===== src/rtl/loopback_pkg.sv =====
// Shared types and widths for the loopback test sequencer.
package loopback_pkg;
  localparam int DATA_W = 8;
  localparam int ERR_W  = 16;

  typedef enum logic [2:0] {
    IDLE,
    CLEAR,
    RUN,
    DRAIN,
    DONE
  } state_e;
endpackage


===== src/rtl/loopback_rx_checker.sv =====
// Compares looped-back RX bytes against a wrapping expected count and tracks
// received bytes, saturating mismatch count and RX idle time.
module loopback_rx_checker
  import loopback_pkg::*;
#(
  parameter int NUM_BYTES      = 256,
  parameter int TIMEOUT_CYCLES = 1024,
  parameter int CNT_W          = $clog2(NUM_BYTES + 1),
  parameter int IDLE_W         = $clog2(TIMEOUT_CYCLES + 1)
) (
  input  logic              clk,
  input  logic              reset,
  input  logic              clear,
  input  logic              enable,
  input  logic              idle_en,
  input  logic              rx_valid,
  input  logic [DATA_W-1:0] rx_data,
  output logic [CNT_W-1:0]  rx_cnt,
  output logic [ERR_W-1:0]  err_count,
  output logic [IDLE_W-1:0] idle_cnt
);
  localparam logic [CNT_W-1:0] RX_FULL = CNT_W'(NUM_BYTES);

  logic [DATA_W-1:0] exp_q, exp_d;
  logic [CNT_W-1:0]  rx_cnt_q, rx_cnt_d;
  logic [ERR_W-1:0]  err_count_q, err_count_d;
  logic [IDLE_W-1:0] idle_cnt_q, idle_cnt_d;
  logic              rx_take;

  // Bytes beyond the expected total are not counted or checked.
  assign rx_take = enable && rx_valid && (rx_cnt_q != RX_FULL);

  always_comb begin
    exp_d       = exp_q;
    rx_cnt_d    = rx_cnt_q;
    err_count_d = err_count_q;
    idle_cnt_d  = idle_cnt_q;
    if (clear) begin
      exp_d       = '0;
      rx_cnt_d    = '0;
      err_count_d = '0;
      idle_cnt_d  = '0;
    end else if (rx_take) begin
      exp_d      = exp_q + 1'b1;
      rx_cnt_d   = rx_cnt_q + 1'b1;
      idle_cnt_d = '0;
      if ((rx_data != exp_q) && (err_count_q != '1)) begin
        err_count_d = err_count_q + 1'b1;
      end
    end else if (idle_en && !rx_valid) begin
      idle_cnt_d = idle_cnt_q + 1'b1;
    end
  end

  always_ff @(posedge clk or posedge reset) begin
    if (reset) begin
      exp_q       <= '0;
      rx_cnt_q    <= '0;
      err_count_q <= '0;
      idle_cnt_q  <= '0;
    end else begin
      exp_q       <= exp_d;
      rx_cnt_q    <= rx_cnt_d;
      err_count_q <= err_count_d;
      idle_cnt_q  <= idle_cnt_d;
    end
  end

  assign rx_cnt    = rx_cnt_q;
  assign err_count = err_count_q;
  assign idle_cnt  = idle_cnt_q;
endmodule


===== src/rtl/loopback_seq_ctrl.sv =====
// Sequencer for one loopback run: clears and steps the counter generator,
// streams NUM_BYTES bytes over TX and reports the RX check result.
module loopback_seq_ctrl
  import loopback_pkg::*;
#(
  parameter int NUM_BYTES      = 256,
  parameter int TIMEOUT_CYCLES = 1024
) (
  input  logic              clk,
  input  logic              reset,
  input  logic              start,
  input  logic              abort,
  input  logic [DATA_W-1:0] gen_data,
  output logic              gen_clr,
  output logic              gen_step,
  output logic [DATA_W-1:0] tx_data,
  output logic              tx_valid,
  input  logic              tx_ready,
  input  logic [DATA_W-1:0] rx_data,
  input  logic              rx_valid,
  output logic              busy,
  output logic              done,
  output logic              pass,
  output logic              timeout,
  output logic [ERR_W-1:0]  err_count
);
  localparam int CNT_W  = $clog2(NUM_BYTES + 1);
  localparam int IDLE_W = $clog2(TIMEOUT_CYCLES + 1);
  localparam logic [CNT_W-1:0]  TX_LAST   = CNT_W'(NUM_BYTES - 1);
  localparam logic [CNT_W-1:0]  RX_FULL   = CNT_W'(NUM_BYTES);
  localparam logic [IDLE_W-1:0] IDLE_LAST = IDLE_W'(TIMEOUT_CYCLES - 1);

  state_e           state_q, state_d;
  logic [CNT_W-1:0] tx_cnt_q, tx_cnt_d;
  logic             tx_valid_q, tx_valid_d;
  logic             gen_clr_q, gen_clr_d;
  logic             busy_q, busy_d;
  logic             done_q, done_d;
  logic             pass_q, pass_d;
  logic             timeout_q, timeout_d;

  logic [CNT_W-1:0]  rx_cnt;
  logic [IDLE_W-1:0] idle_cnt;
  logic              tx_fire;

  assign tx_fire = tx_valid_q & tx_ready;

  loopback_rx_checker #(
    .NUM_BYTES      (NUM_BYTES),
    .TIMEOUT_CYCLES (TIMEOUT_CYCLES),
    .CNT_W          (CNT_W),
    .IDLE_W         (IDLE_W)
  ) u_rx_checker (
    .clk       (clk),
    .reset     (reset),
    .clear     (state_q == CLEAR),
    .enable    ((state_q == RUN) || (state_q == DRAIN)),
    .idle_en   (state_q == DRAIN),
    .rx_valid  (rx_valid),
    .rx_data   (rx_data),
    .rx_cnt    (rx_cnt),
    .err_count (err_count),
    .idle_cnt  (idle_cnt)
  );

  always_comb begin
    state_d   = state_q;
    tx_cnt_d  = tx_cnt_q;
    timeout_d = timeout_q;
    pass_d    = 1'b0;
    unique case (state_q)
      IDLE:  if (start) state_d = CLEAR;
      CLEAR: begin
        state_d   = RUN;
        tx_cnt_d  = '0;
        timeout_d = 1'b0;
      end
      RUN: begin
        if (tx_fire) begin
          tx_cnt_d = tx_cnt_q + 1'b1;
          if (tx_cnt_q == TX_LAST) state_d = DRAIN;
        end
      end
      // A byte arriving on the last idle cycle resets the timer, so it wins.
      DRAIN: begin
        if (rx_cnt == RX_FULL) begin
          state_d = DONE;
        end else if ((idle_cnt == IDLE_LAST) && !rx_valid) begin
          state_d   = DONE;
          timeout_d = 1'b1;
        end
      end
      DONE:    if (start) state_d = CLEAR;
      default: state_d = IDLE;
    endcase

    if (abort) begin
      state_d = IDLE;
      if (state_q != CLEAR) timeout_d = timeout_q;
    end

    tx_valid_d = (state_d == RUN);
    gen_clr_d  = (state_d == CLEAR);
    busy_d     = state_d inside {CLEAR, RUN, DRAIN};
    done_d     = (state_d == DONE);
    // Result is captured once on entry to DONE and held there.
    if (state_d == DONE) begin
      pass_d = (state_q == DONE) ? pass_q
             : ((err_count == '0) && !timeout_d && (rx_cnt == RX_FULL));
    end
  end

  always_ff @(posedge clk or posedge reset) begin
    if (reset) begin
      state_q    <= IDLE;
      tx_cnt_q   <= '0;
      tx_valid_q <= 1'b0;
      gen_clr_q  <= 1'b0;
      busy_q     <= 1'b0;
      done_q     <= 1'b0;
      pass_q     <= 1'b0;
      timeout_q  <= 1'b0;
    end else begin
      state_q    <= state_d;
      tx_cnt_q   <= tx_cnt_d;
      tx_valid_q <= tx_valid_d;
      gen_clr_q  <= gen_clr_d;
      busy_q     <= busy_d;
      done_q     <= done_d;
      pass_q     <= pass_d;
      timeout_q  <= timeout_d;
    end
  end

  assign tx_valid = tx_valid_q;
  assign tx_data  = tx_valid_q ? gen_data : '0;
  assign gen_step = tx_fire;
  assign gen_clr  = gen_clr_q;
  assign busy     = busy_q;
  assign done     = done_q;
  assign pass     = pass_q;
  assign timeout  = timeout_q;
endmodule


===== config.mk =====
export PLATFORM = asap7
export DESIGN_NAME = loopback_seq_ctrl
export DESIGN_NICKNAME = d
export VERILOG_FILES = /design/src/rtl/loopback_pkg.sv /design/src/rtl/loopback_rx_checker.sv /design/src/rtl/loopback_seq_ctrl.sv
export SDC_FILE = /design/constraint.sdc
export NUM_CORES = 1
export LEC_CHECK = 0
export BUFFER_PORTS_ARGS = -buffer_cell BUFx4_ASAP7_75t_R
export CORE_MARGIN = 1
export CORE_UTILIZATION = 29
export CORNER = TC
export CTS_BUF_LIST = BUFx16f_ASAP7_75t_R
export CTS_CLUSTER_SIZE = 12
export DETAILED_ROUTE_END_ITERATION = 6
export GPL_TIMING_DRIVEN = 1
export HOLD_SLACK_MARGIN = 2.0
export SLEW_MARGIN = 5
export SYNTH_ARGS = -nofsm -noshare
export SYNTH_HDL_FRONTEND = slang
export SYNTH_HIERARCHICAL = 1
export SYNTH_MINIMUM_KEEP_SIZE = 0
export SYNTH_SLANG_ARGS = --single-unit

===== constraint.sdc =====
# times in ps, capacitances in fF
create_clock -name clk -period 510 [get_ports clk]
set_input_delay 25.5 -clock clk [delete_from_list [all_inputs] [get_ports clk]]
set_output_delay 25.5 -clock clk [all_outputs]
set_load 3 [all_outputs]

# Yosys cells after proc, flatten, opt, wreduce, memory -nomap -nowiden
# Index checks and enable logic that the tools add are counted.
dict set report totals {
  register_bits 62
  memories 0
  wordCells 82
  latch_bits 0
  ramBits 0
  romBits 0
}
dict set report op_classes {
  n_eq_ne 17
  order_cmp 0
  multipliers 0
  n_reduce_logical 20
  add_sub_neg 5
  shift 0
  mux 27
  bitwise 1
  div_mod_pow 0
}
# operator n
set ops {}
lappend ops {{$mux W16} 3}
lappend ops {{$mux W11} 3}
lappend ops {{$mux W9} 3}
lappend ops {{$mux W8} 3}
lappend ops {{$add A9 B1 Y9 const B} 2}
lappend ops {{$mux W3} 6}
lappend ops {{$pmux W9 S2} 1}
lappend ops {{$add A16 B1 Y16 const B} 1}
lappend ops {{$logic_not A16 Y1} 1}
lappend ops {{$ne A16 B16 Y1 const B} 1}
lappend ops {{$eq A3 B2 Y1 const B} 4}
lappend ops {{$pmux W3 S4} 1}
lappend ops {{$add A11 B1 Y11 const B} 1}
lappend ops {{$eq A11 B10 Y1 const B} 1}
lappend ops {{$eq A9 B8 Y1 const B} 1}
lappend ops {{$eq A9 B9 Y1 const B} 1}
lappend ops {{$ne A9 B9 Y1 const B} 1}
lappend ops {{$add A8 B1 Y8 const B} 1}
lappend ops {{$ne A8 B8 Y1} 1}
lappend ops {{$logic_and A1 B1 Y1} 7}
lappend ops {{$eq A3 B1 Y1 const B} 2}
lappend ops {{$eq A3 B3 Y1 const B} 2}
lappend ops {{$mux W1} 6}
lappend ops {{$reduce_bool A2 Y1} 3}
lappend ops {{other kinds (10)} 14}

# Longest topological paths before layout
# Gate-level depths: netlist of run 1.
dict set report depth {
  depth_word 12
  depth_mapped 9
}

# By module
# The synthesis of run 1 kept the hierarchy.
# mod seq_area_each_um2 n_inst cells_each area_each_um2
set modules_own_cells {}
lappend modules_own_cells {loopback_rx_checker 16.680 1 263 36.887}
lappend modules_own_cells {loopback_seq_ctrl 6.444 1 122 16.096}

# Least setup slack after synthesis of run 1
# Ideal clock, no wire load.
dict set report synth_timing {
  path_kind {reg-to-reg}
  start {reg state_q[1]}
  end {reg u_rx_checker.idle_cnt_q[10], in the netlist u_rx_checker/idle_cnt[10]}
  arrival_ps 339.5
  synth_period_minus_slack_ps 347.3
  path_slack_ps 162.7
  path_stages_with_launch 9
  required_ps 502.3
  n_path_buf 1
  path_cell_list {DFFASRHQNx1 -> INVx1 -> AND3x1 -> BUFx2 -> INVx1 -> OR5x1 -> OR4x1 -> OR5x1 -> AND3x2}
}
dict set report synth_between {
  elab_chain_cells 6
  elab_cells_between_ends 10
  classes_between {eq/ne: 3; mux: 2; reduce/logical: 5}
}
# element line_no
set synth_lines {}
lappend synth_lines {{start, declared} loopback_seq_ctrl.sv:33} ;# state_e state_q, state_d;
lappend synth_lines {{start signal, assigned} loopback_seq_ctrl.sv:124} ;# state_q <= state_d;
lappend synth_lines {{$eq A3 B2 Y1, on equally long branches} {loopback_seq_ctrl.sv:57, loopback_seq_ctrl.sv:58}}
lappend synth_lines {{$logic_or A1 B1 Y1} loopback_seq_ctrl.sv:57} ;# .enable ((state_q == RUN) || (state_q == DRAIN)),
lappend synth_lines {{$logic_and A1 B1 Y1 (2 in series)} loopback_rx_checker.sv:31} ;# assign rx_take = enable && rx_valid && (rx_cnt_q != RX_FULL);
lappend synth_lines {{$mux W11} loopback_rx_checker.sv:43} ;# end else if (rx_take) begin
lappend synth_lines {{$mux W11} loopback_rx_checker.sv:38} ;# if (clear) begin
lappend synth_lines {{end signal, assigned} loopback_rx_checker.sv:65} ;# idle_cnt_q <= idle_cnt_d;
lappend synth_lines {{end, declared} loopback_rx_checker.sv:27} ;# logic [IDLE_W-1:0] idle_cnt_q, idle_cnt_d;
# Parallel ways exist; a longest one is shown, timed or not.
# A chain may end at the register's enable or synchronous reset.

# Worst setup path in the final report of run 1
dict set report layout_timing {
  start {reg state_q[1]}
  end {reg u_rx_checker.err_count_q[4], in the netlist u_rx_checker/err_count[4]}
}
dict set report layout_between {
  elab_chain_cells 6
  elab_cells_between_ends 10
  classes_between {eq/ne: 3; mux: 1; reduce/logical: 6}
}
# element line_no
set layout_lines {}
lappend layout_lines {{$eq A3 B2 Y1} loopback_seq_ctrl.sv:57}
lappend layout_lines {{$logic_or A1 B1 Y1} loopback_seq_ctrl.sv:57}
lappend layout_lines {{$logic_and A1 B1 Y1 (2 in series)} loopback_rx_checker.sv:31}
lappend layout_lines {{$reduce_bool A2 Y1 (no line)} --}
lappend layout_lines {{$reduce_and A2 Y1 (no line)} --}
lappend layout_lines {{end signal, assigned} loopback_rx_checker.sv:64} ;# err_count_q <= err_count_d;
lappend layout_lines {{end, declared} loopback_rx_checker.sv:26} ;# logic [ERR_W-1:0] err_count_q, err_count_d;
# Parallel ways exist; a longest one is shown, timed or not.

==> results by group, run 1 <==
Floorplan
  • Die Area: 241 um2
  • Floorplan row count: between 40 and 50
  • Core area: 178 um2
  • Die width: 15.5 um
  • Initial Util: 0.298
  • Die height: 15.5 um
  • I/O Pins: 53

Logic synthesis
  • Synth top area cells: DFFASRHQNx1, AND3x1, INVx1, AND2x2, XOR2x2
  • Simple-gate share of the synthesized area: 0.306
  • Area leader, netlist: DFFASRHQNx1
  • Largest family of logic cells by synthesized area: simple AND/OR/NAND/NOR gates
  • Ys Warns: 33
  • Fraction of the mapped netlist area in adder cells: 0
  • Synth top area share: 0.436
  • Post-synthesis xor/xnor area fraction: 0.0638
  • Syn Area/Cell: 0.138 um2
  • Sequential area share after synthesis: 0.436
  • Syn Inst Count: 385
  • Mapped Area: 53.0 um2
  • Synthesized flop and latch total: 61
  • Synth unique cells: 34
  • Post-synthesis compound-gate area fraction: 0.120

Status
  • Status: finished, final reports clean

Timing
  • Least-Margin Pin Slew: 219 ps
  • Setup TNS Final: 0 ps
  • Fin crit share: 0.763
  • Max-slew violations: 0
  • Normalized max-slew margin: 0.315
  • Final Hold Viols: 0
  • Fin crit period: 389 ps
  • Max Clock Freq: around 2600 MHz
  • RSZ-0062 raised after global routing: false
  • Hold_ws: 13.3 ps
  • Final setup violation count: 0
  • Post-Route Skew: 3.62 ps

Cells and area
  • P&R area growth vs syn: 25.3%
  • Commonest cells after routing, fill and taps aside: INVx1, DFFASRHQNx1, TIEHIx1
  • FILL cells: 859
  • N_diodes: 0
  • Post-Route Utilization: 0.373
  • Commonest non-fill, non-tap cell in the layout: INVx1
  • Layout Nets: 521
  • Share of layout cells above drive strength 1: 0.304

Drt
  • Via count: 3,743
  • ANT nets after route: 0
  • Drt pass-1 iters: 2
  • M4 WL: 72 um
  • Drt initial violations: 97
  • M2 WL: 457 um
  • Drt drc: 0
  • Drt total wl: 1050 um
  • DR WL M3: a little over 500 um
  • Wire per inst: 1.74 um
  • Drt via density: 6.22

Setup path
  • Reg2reg path depth: 7
  • Launching point of the worst reg2reg path: state_q[1]$_DFF_PP0_
  • Reg2reg end: u_rx_checker/err_count[4]$_DFFE_PP0P_
  • Register-to-register setup slack: 121 ps
  • Worst path arrival time: 416 ps
  • Crit Path Category: flop to flop
  • Crit-path max FO: 23
  • CP startpoint kind: flop
  • Setup crit end kind: flop
  • Critical path data required time: around 540 ps

Hold path
  • HP Class: input pin to flop
  • WHS Endpoint: busy$_DFF_PP0_
  • Hold_sp: abort
  • Cell count of the worst hold path: 3

Global route
  • Number of global-route vias before repair: ~3,500
  • Global-route wire length before repair: 1700 um
  • Total GRT Usage: 0.0539
  • Total global routing overflow: 0
  • Largest net degree at the start of global routing: 26

Clock network
  • TritonCTS Buffers: 9
  • Worst-Skew Late Latency: between 40 and 50 ps
  • Root buf cell: BUFx16f
  • Clk slew on worst S/H paths: a little under 10 ps
  • CTS Buffer Depth: 2
  • CTS H-tree depth: 3
  • CTS tree: done
  • CTS sink count: 61

Place
  • Port bufs: between 50 and 60
  • Final GP Congestion: 0.547
  • DPL Wire Length: 797 um

Power and ir drop
  • Clock power frac: 0.519
  • Net Switching: around 0.00012 W
  • LEAKAGE: 54.1 nW
  • Net Sw Frac: 0.314
  • Cell internal pwr: 0.000253 W
  • Sequential power share: 0.285
  • PD cells: roughly 5500 nW/um2
  • Max VDD drop: 2320 uV
  • Logic gate share of total power: 0.196

Run
  • Max-Cap Viols: 0
metrics by stage:
| stage | setup slack [ps] | cell area (um2) | std cells | power [W] |
|---|---|---|---|---|
| floorplan | 163 | 55.6 | 444 | 0.000162 |
| global placement | 133 | 63.0 | 585 | 0.000178 |
| detailed placement | 126 | 63.0 | 585 | 0.000179 |
| CTS | 124 | 66.4 | 602 | 0.000371 |
| global route | 102 | 66.4 | 602 | 0.000380 |
| finish | 121 | 66.4 | 602 | 0.000368 |
layer usage:
metal  vias to the layer above  global-route usage  share of wire
M5                           0              0.0108          0.012
M6                           0                   0              0
M4                          22              0.0196          0.069
M1                        1468                   -              -
M2                        2100               0.129           0.44
M7                           -                   0              0
M3                         153               0.103           0.48
final cells by class:
type                       instances  area (um2)  area share
clock inverter                     7       0.423     0.00637
inverter                          63        2.84      0.0428
sequential                        61        23.1       0.348
tie                               61        2.67      0.0402
multi-input combinational        247        26.0       0.391
clock buffer                       9        2.89      0.0435
timing repair buffer              56        5.64      0.0850
tap                               98        2.86      0.0430
sequential cells by signal, indices dropped and copies added (netlist names):
name                    count
u_rx_checker/err_count     16
done                        1
tx_cnt_q                    9
u_rx_checker/rx_cnt         9
busy                        1
u_rx_checker/exp_q          8
pass                        1
state_q                     2
u_rx_checker/idle_cnt      11
tx_valid                    1
gen_clr                     1
timeout                     1
repair_timing:
item | in CTS | in global routing
setup buffers | 0 | 0
gates resized for setup | 0 | 0
endpoints found under the hold margin | 2 | 0
hold buffers | 1 | 0
endpoints found under the setup margin | 0 | 0
power groups by stage:
stage | combinational [W] | clock [W] | sequential (W)
3_3_place_gp | 0.0000716 | 0 | 0.000106
4_1_cts | 0.0000725 | 0.000193 | 0.000105
6_report | 0.0000722 | 0.000191 | 0.000105
5_1_grt | 0.0000762 | 0.000198 | 0.000106
2_1_floorplan | 0.0000567 | 0 | 0.000105
3_5_place_dp | 0.0000723 | 0 | 0.000106
how the worst max path moves through the flow:
stage                                    start                                     to  slack, ps  depth (start not counted)
after global placement    state_q[1]$_DFF_PP0_  u_rx_checker/err_count[4]$_DFFE_PP0P_        133                          7
final                     state_q[1]$_DFF_PP0_  u_rx_checker/err_count[4]$_DFFE_PP0P_        121                          7
after CTS                 state_q[1]$_DFF_PP0_  u_rx_checker/err_count[4]$_DFFE_PP0P_        124                          7
after global routing      state_q[1]$_DFF_PP0_  u_rx_checker/err_count[4]$_DFFE_PP0P_        102                          7
after detailed placement  state_q[1]$_DFF_PP0_  u_rx_checker/err_count[4]$_DFFE_PP0P_        126                          7
after floorplan           state_q[1]$_DFF_PP0_  u_rx_checker/idle_cnt[10]$_DFFE_PP0P_        163                          8
cells in the mapped netlist (all sizes together):
cell type   n
INV        63
DFFASRHQN  61
AND3       36
AND2       27
NAND2      21
OR4        20
NOR2       17
OAI21      16
AO21       15
OR3        14
XOR2       13
BUF        12
OR2        11
OR5        10
AND4        9
OA211       9
XNOR2       8
AOI21       6
OA21        6
AND5        4
AOI211      2
TIEHI       2
AO211       1
AO31        1
NOR3        1
critical path, cell delays in order, from the launching register on:
cell and delay [ps]:
DFFASRHQNx1 69, INVx1 32, OR3x1 50, INVx5 33
INVx1 80, BUFx3 49, AND4x1 33, AO21x1 16
logic make-up (layout without fill, tap and decap cells):
group	Yosys count	after routing
other cells	2	61
compound gates	56	56
flops	61	61
xor+xnor	21	21
simple gates	170	170
buf+inv	75	135
Note: power is estimated with default switching activity, not from simulation.
==> run 2: changes to the inputs <==
==> constraint.sdc (replaced) <==
# times in ps, capacitances in fF
create_clock -name clk -period 318 [get_ports clk]
set_input_delay 15.9 -clock clk [delete_from_list [all_inputs] [get_ports clk]]
set_output_delay 15.9 -clock clk [all_outputs]
set_load 3 [all_outputs]
==> results by group, run 2 (synthesized netlist as in run 1, its figures left out) <==
Status
  • Status: finished, final reports clean

Power and ir drop
  • Max VDD drop: 3870 uV
  • PD cells: 8800 nW/um2
  • LEAKAGE: 57.1 nW

Place
  • Final GP Congestion: 0.541
  • Port bufs: 52
  • DPL Wire Length: between 800 and 900 um
  • Post-Place Cells: 598

Cells and area
  • Finished Layout Cells: 616
  • Post-Route Utilization: 0.381
  • Max FFs per register: 16
  • FILL cells: 855
  • Share of layout cells above drive strength 1: 0.330
  • P&R area growth vs syn: 28.0%
  • Layout Nets: 535
  • Commonest cells after routing, fill and taps aside: DFFASRHQNx1, TIEHIx1, INVx1
  • N_diodes: 0

Setup path
  • Crit-path max FO: 10
  • Crit Path Category: flop to flop
  • Crit path launch: u_rx_checker/err_count[11]$_DFFE_PP0P_
  • CP startpoint kind: flop
  • Register-to-register setup slack: 11 ps
  • Critical path data required time: 344 ps
  • Worst path arrival time: between 300 and 400 ps
  • Reg2reg path depth: 5
  • Setup crit end kind: flop
  • Worst Setup EP: u_rx_checker/err_count[2]$_DFFE_PP0P_
  • Launching point of the worst reg2reg path: u_rx_checker/err_count[11]$_DFFE_PP0P_
  • Reg2reg end: u_rx_checker/err_count[2]$_DFFE_PP0P_

Clock network
  • CTS sink count: 61
  • Worst-Skew Late Latency: 47 ps
  • CTS Buffer Depth: 2
  • Root buf cell: BUFx16f
  • CTS tree: done
  • TritonCTS Buffers: 9
  • CTS H-tree depth: 3
  • Clk slew on worst S/H paths: approximately 9.6 ps

Drt
  • Drt pass-1 iters: 3
  • Drt initial violations: 86
  • Drt drc: 0
  • Via count: 3,883
  • ANT nets after route: 0
  • Drt total wl: between 1000 and 1500 um
  • Wire per inst: 1.74 um
  • Drt via density: 6.30

Timing
  • Max-slew violations: 0
  • Max Clock Freq: 3260 MHz
  • Fin crit period: between 300 and 400 ps
  • Normalized max-slew margin: 0.538
  • RSZ-0062 raised after global routing: false
  • Least-Margin Pin Slew: 148 ps
  • Final Hold Viols: 0
  • Final setup violation count: 0
  • Post-Route Skew: 3.53 ps
  • Hold_ws: 4.04 ps
  • Fin crit share: 0.965

Floorplan
  • Die width: about 16 um
  • Die Area: 241 um2
  • Die height: 15.5 um
  • Core area: 178 um2
  • I/O Pins: 53
  • Initial Util: 0.298
  • Floorplan row count: 49

Global route
  • Largest net degree at the start of global routing: 45
  • Number of global-route vias before repair: 3,561
  • Total GRT Usage: 0.0549
  • Total global routing overflow: 0
  • Global-route wire length before repair: 1730 um

Hold path
  • HP Class: input pin to flop

Run
  • Max-Cap Viols: 0
-- run 2: how the worst min path moves through the flow --
stage / to / cells after the start / slack [ps] / from
final: busy$_DFF_PP0_ / 3 / 4 / abort
after detailed placement: busy$_DFF_PP0_ / 2 / 37 / abort
after floorplan: busy$_DFF_PP0_ / 1 / 11 / abort
after global placement: busy$_DFF_PP0_ / 2 / 37 / abort
after global routing: busy$_DFF_PP0_ / 3 / 4 / abort
after CTS: busy$_DFF_PP0_ / 3 / 3 / abort
-- run 2: layer usage --
layer  vias to the layer above  GRT usage  routed length (um)  share of wire
M1                        1494          -                   -              -
M2                        2172      0.125                 444           0.41
M3                         191      0.108                 528           0.49
M4                          26     0.0214                  81          0.075
M5                           0     0.0128                  20          0.019
M6                           0          0                   0              0
M7                           -          0                   0              0
-- run 2: worst max-delay path, cell delays in order, from the launching register on --
cell         delay [ps]
DFFASRHQNx1          68
OR4x1                47
OR4x1                69
NOR2x1               42
OR5x1                34
AND3x1               24
-- run 2: area by class of cell --
cell class | count | area (um2) | area share
multi-input combinational | 247 | 26.0 | 0.383
clock buffer | 9 | 2.89 | 0.0426
timing repair buffer | 70 | 6.98 | 0.103
tie | 61 | 2.67 | 0.0394
inverter | 63 | 2.90 | 0.0428
tap | 98 | 2.86 | 0.0422
clock inverter | 7 | 0.408 | 0.00602
sequential | 61 | 23.1 | 0.341
-- run 2: timing repair --
item                                    in CTS  in global routing
hold buffers                                 1                  0
endpoints found under the hold margin        2                  0
setup buffers                                0                  1
resized for setup                            0                  1
endpoints found under the setup margin       0                 10
-- run 2: through the flow --
step / setup slack, ps / TNS [ps] / power (W) / cell area, um2
detailed placement: 7.60 / 0 / 0.000293 / 64.3
floorplan: -5.66 / -9.74 / 0.000260 / 55.6
global route: 3.33 / 0 / 0.000616 / 67.8
finish: 11.0 / 0 / 0.000597 / 67.8
CTS: 6.00 / 0 / 0.000602 / 67.7
global placement: 10.8 / 0 / 0.000292 / 64.3
-- run 2: report_power, final --
group          total (W)  switching [W]  internal (W)
Sequential      0.000166      0.0000146      0.000152
Combinational   0.000125      0.0000653     0.0000599
Clock           0.000305       0.000106      0.000199
Total           0.000597       0.000186      0.000411
==> run 3: changes to the inputs <==
--- a/config.mk
+++ b/config.mk
@@ -5,6 +5,7 @@
 export SDC_FILE = /design/constraint.sdc
 export NUM_CORES = 1
 export LEC_CHECK = 0
+export ABC_AREA = 1
 export BUFFER_PORTS_ARGS = -buffer_cell BUFx4_ASAP7_75t_R
 export CORE_MARGIN = 1
 export CORE_UTILIZATION = 29
==> results by group, run 3 <==
Timing
  • Fin crit share: 0.922
  • RSZ-0062 raised after global routing: false
  • Hold_ws: 4.63 ps
  • Post-Route Skew: 3.27 ps
  • Fin crit period: 293 ps
  • Final worst setup slack: 24.8 ps
  • Final setup violation count: 0
  • Least-Margin Pin Slew: ~200 ps
  • Max-slew violations: 0
  • Normalized max-slew margin: 0.358
  • Final Hold Viols: 0
  • Max Clock Freq: 3410 MHz

Clock network
  • Worst-Skew Late Latency: 47 ps
  • CTS tree: done
  • CTS sink count: 61
  • Clk slew on worst S/H paths: 10 ps
  • Root buf cell: BUFx16f
  • CTS H-tree depth: 3
  • CTS Buffer Depth: 2
  • TritonCTS Buffers: 9
  • Post-CTS setup buffers: 0
  • Post_cts resized: 0

Cells and area
  • P&R area growth vs syn: 22.1%
  • Layout Nets: 678
  • N_diodes: 0
  • Finished Layout Cells: between 700 and 800
  • Commonest cells after routing, fill and taps aside: NAND2x1, INVx1, NOR2x1
  • Max FFs per register: 16
  • Share of layout cells above drive strength 1: 0.227
  • Commonest non-fill, non-tap cell in the layout: NAND2x1
  • FILL cells: 1,123

Drt
  • Via count: 4,532
  • ANT nets after route: 0
  • Drt pass-1 iters: 2
  • Drt drc: 0
  • Drt initial violations: 90
  • Drt via density: 5.89
  • Wire per inst: about 1.6 um
  • Drt total wl: 1240 um

Setup path
  • Critical path data required time: between 300 and 400 ps
  • CP startpoint kind: flop
  • Setup crit end kind: flop
  • Worst path arrival time: 319 ps
  • Crit-path max FO: 3
  • Crit Path Category: flop to flop

Floorplan
  • Die height: 17.1 um
  • Floorplan row count: 55
  • Initial Util: 0.296
  • Core area: 224 um2
  • Die Area: 293 um2
  • Die width: approximately 17 um
  • I/O Pins: 53

Logic synthesis
  • Ys async rst share: 1.00
  • Sequential area share after synthesis: 0.349
  • Synthesized flop and latch total: 61
  • Most frequent cells after synthesis: INVx1, NAND2x1, NOR2x1, DFFASRHQNx1, OAI21x1
  • Synth top area share: 0.349
  • Mapped Area: 66.3 um2
  • Area leader, netlist: DFFASRHQNx1
  • Syn Inst Count: 531
  • Main synth FF type: DFFASRHQNx1
  • Synth top area cells: DFFASRHQNx1, NAND2x1, NOR2x1, INVx1, OAI21x1
  • Synth unique cells: 29
  • Syn Area/Cell: 0.125 um2
  • Ys Warns: 33

Place
  • Final GP Congestion: roughly 0.53
  • Port bufs: 52
  • DPL Wire Length: 952 um
  • Post-Place Cells: about 750
  • Place WS: 24.1 ps

Power and ir drop
  • PD cells: 8160 nW/um2
  • LEAKAGE: 64.6 nW
  • Total design power: 0.000661 W
  • Max VDD drop: 3720 uV

Global route
  • Global-route wire length before repair: 2050 um
  • Total GRT Usage: 0.0539
  • Number of global-route vias before repair: 4,281
  • Largest net degree at the start of global routing: 45
  • Total global routing overflow: 0

Hold path
  • HP Class: input pin to flop

Run
  • Max-Cap Viols: 0

Status
  • Status: finished, final reports clean
run 3: cell count changes in the layout (fill, tap and decap cells not counted), moves of 12 or more:
cell and change:
OAI21x1 +16, NAND2x1 +72, INVx1 +33, OR4x1 -18
NOR2x1 +53, AOI21x1 +24, NAND3x1 +12
run 3: metal layers:
layer,wire length [um],up-vias,global-route usage
M1,-,1828,-
M2,522,2482,0.126
M3,598,167,0.103
M4,65,53,0.0142
M5,52,2,0.0209
M6,0,0,0
M7,0,-,0
run 3: final timing paths:
path,to,depth (start not counted),slack [ps],from
min in group asynchronous,busy$_DFF_PP0_,2,15,reset
max reg2reg,u_rx_checker/idle_cnt[10]$_DFFE_PP0P_,9,25,done$_DFF_PP0_
min,busy$_DFF_PP0_,3,5,abort
max,u_rx_checker/idle_cnt[10]$_DFFE_PP0P_,9,25,done$_DFF_PP0_
max in group asynchronous,u_rx_checker/err_count[9]$_DFFE_PP0P_,2,249,reset
min reg2reg,tx_cnt_q[1]$_DFFE_PP0P_,1,66,tx_cnt_q[1]$_DFFE_PP0P_
run 3: final cells by class:
type	count	area, um2	share of cell area
clock buffers	9	2.89	0.0357
tie cells	61	2.67	0.0330
flip-flops and latches	61	23.1	0.286
inverters	97	4.39	0.0542
well taps	110	3.21	0.0396
clock inverters	6	0.321	0.00396
repair buffers	65	6.43	0.0795
multi-input cells	361	37.9	0.468
run 3: critical path, stage by stage (launching register included):
cell,delay [ps]
DFFASRHQNx1,73
NAND2x2,29
NOR2x1,19
NAND2x1,24
NOR2x1,17
INVx1,21
NOR2x1,25
NAND3x1,28
NOR3x1,20
NOR3x1,13
run 3: metrics by stage:
stage                     setup TNS, ps   util  instance area [um2]
after floorplan                   -5.50      -                 69.0
after global placement                0  0.347                 77.6
after detailed placement              0  0.347                 77.6
after CTS                             0  0.362                 80.9
after global routing                  0  0.362                 80.9
final                                 0  0.362                 80.9
run 3: repair_timing:
action                     in CTS  in global routing
setup endpoints to repair       0                  0
hold endpoints to repair        3                  0
hold buffers                    1                  0
run 3: report_power, final:
| part | switching [W] | internal [W] |
|---|---|---|
| Sequential | 0.0000219 | 0.000161 |
| Combinational | 0.000106 | 0.0000702 |
| Clock | 0.000104 | 0.000197 |
| Total | 0.000232 | 0.000428 |
run 3: cell families (layout without fill, tap and decap cells):
| family | after synthesis | after routing | synth area share |
|---|---|---|---|
| flip-flops | 61 | 61 | 0.349 |
| XOR/XNOR | 20 | 20 | 0.0484 |
| AO/OA/AOI/OAI | 83 | 83 | 0.146 |
| other | 2 | 61 | 0.00132 |
| buffers and inverters | 107 | 177 | 0.0788 |
| AND/OR/NAND/NOR | 258 | 258 | 0.376 |
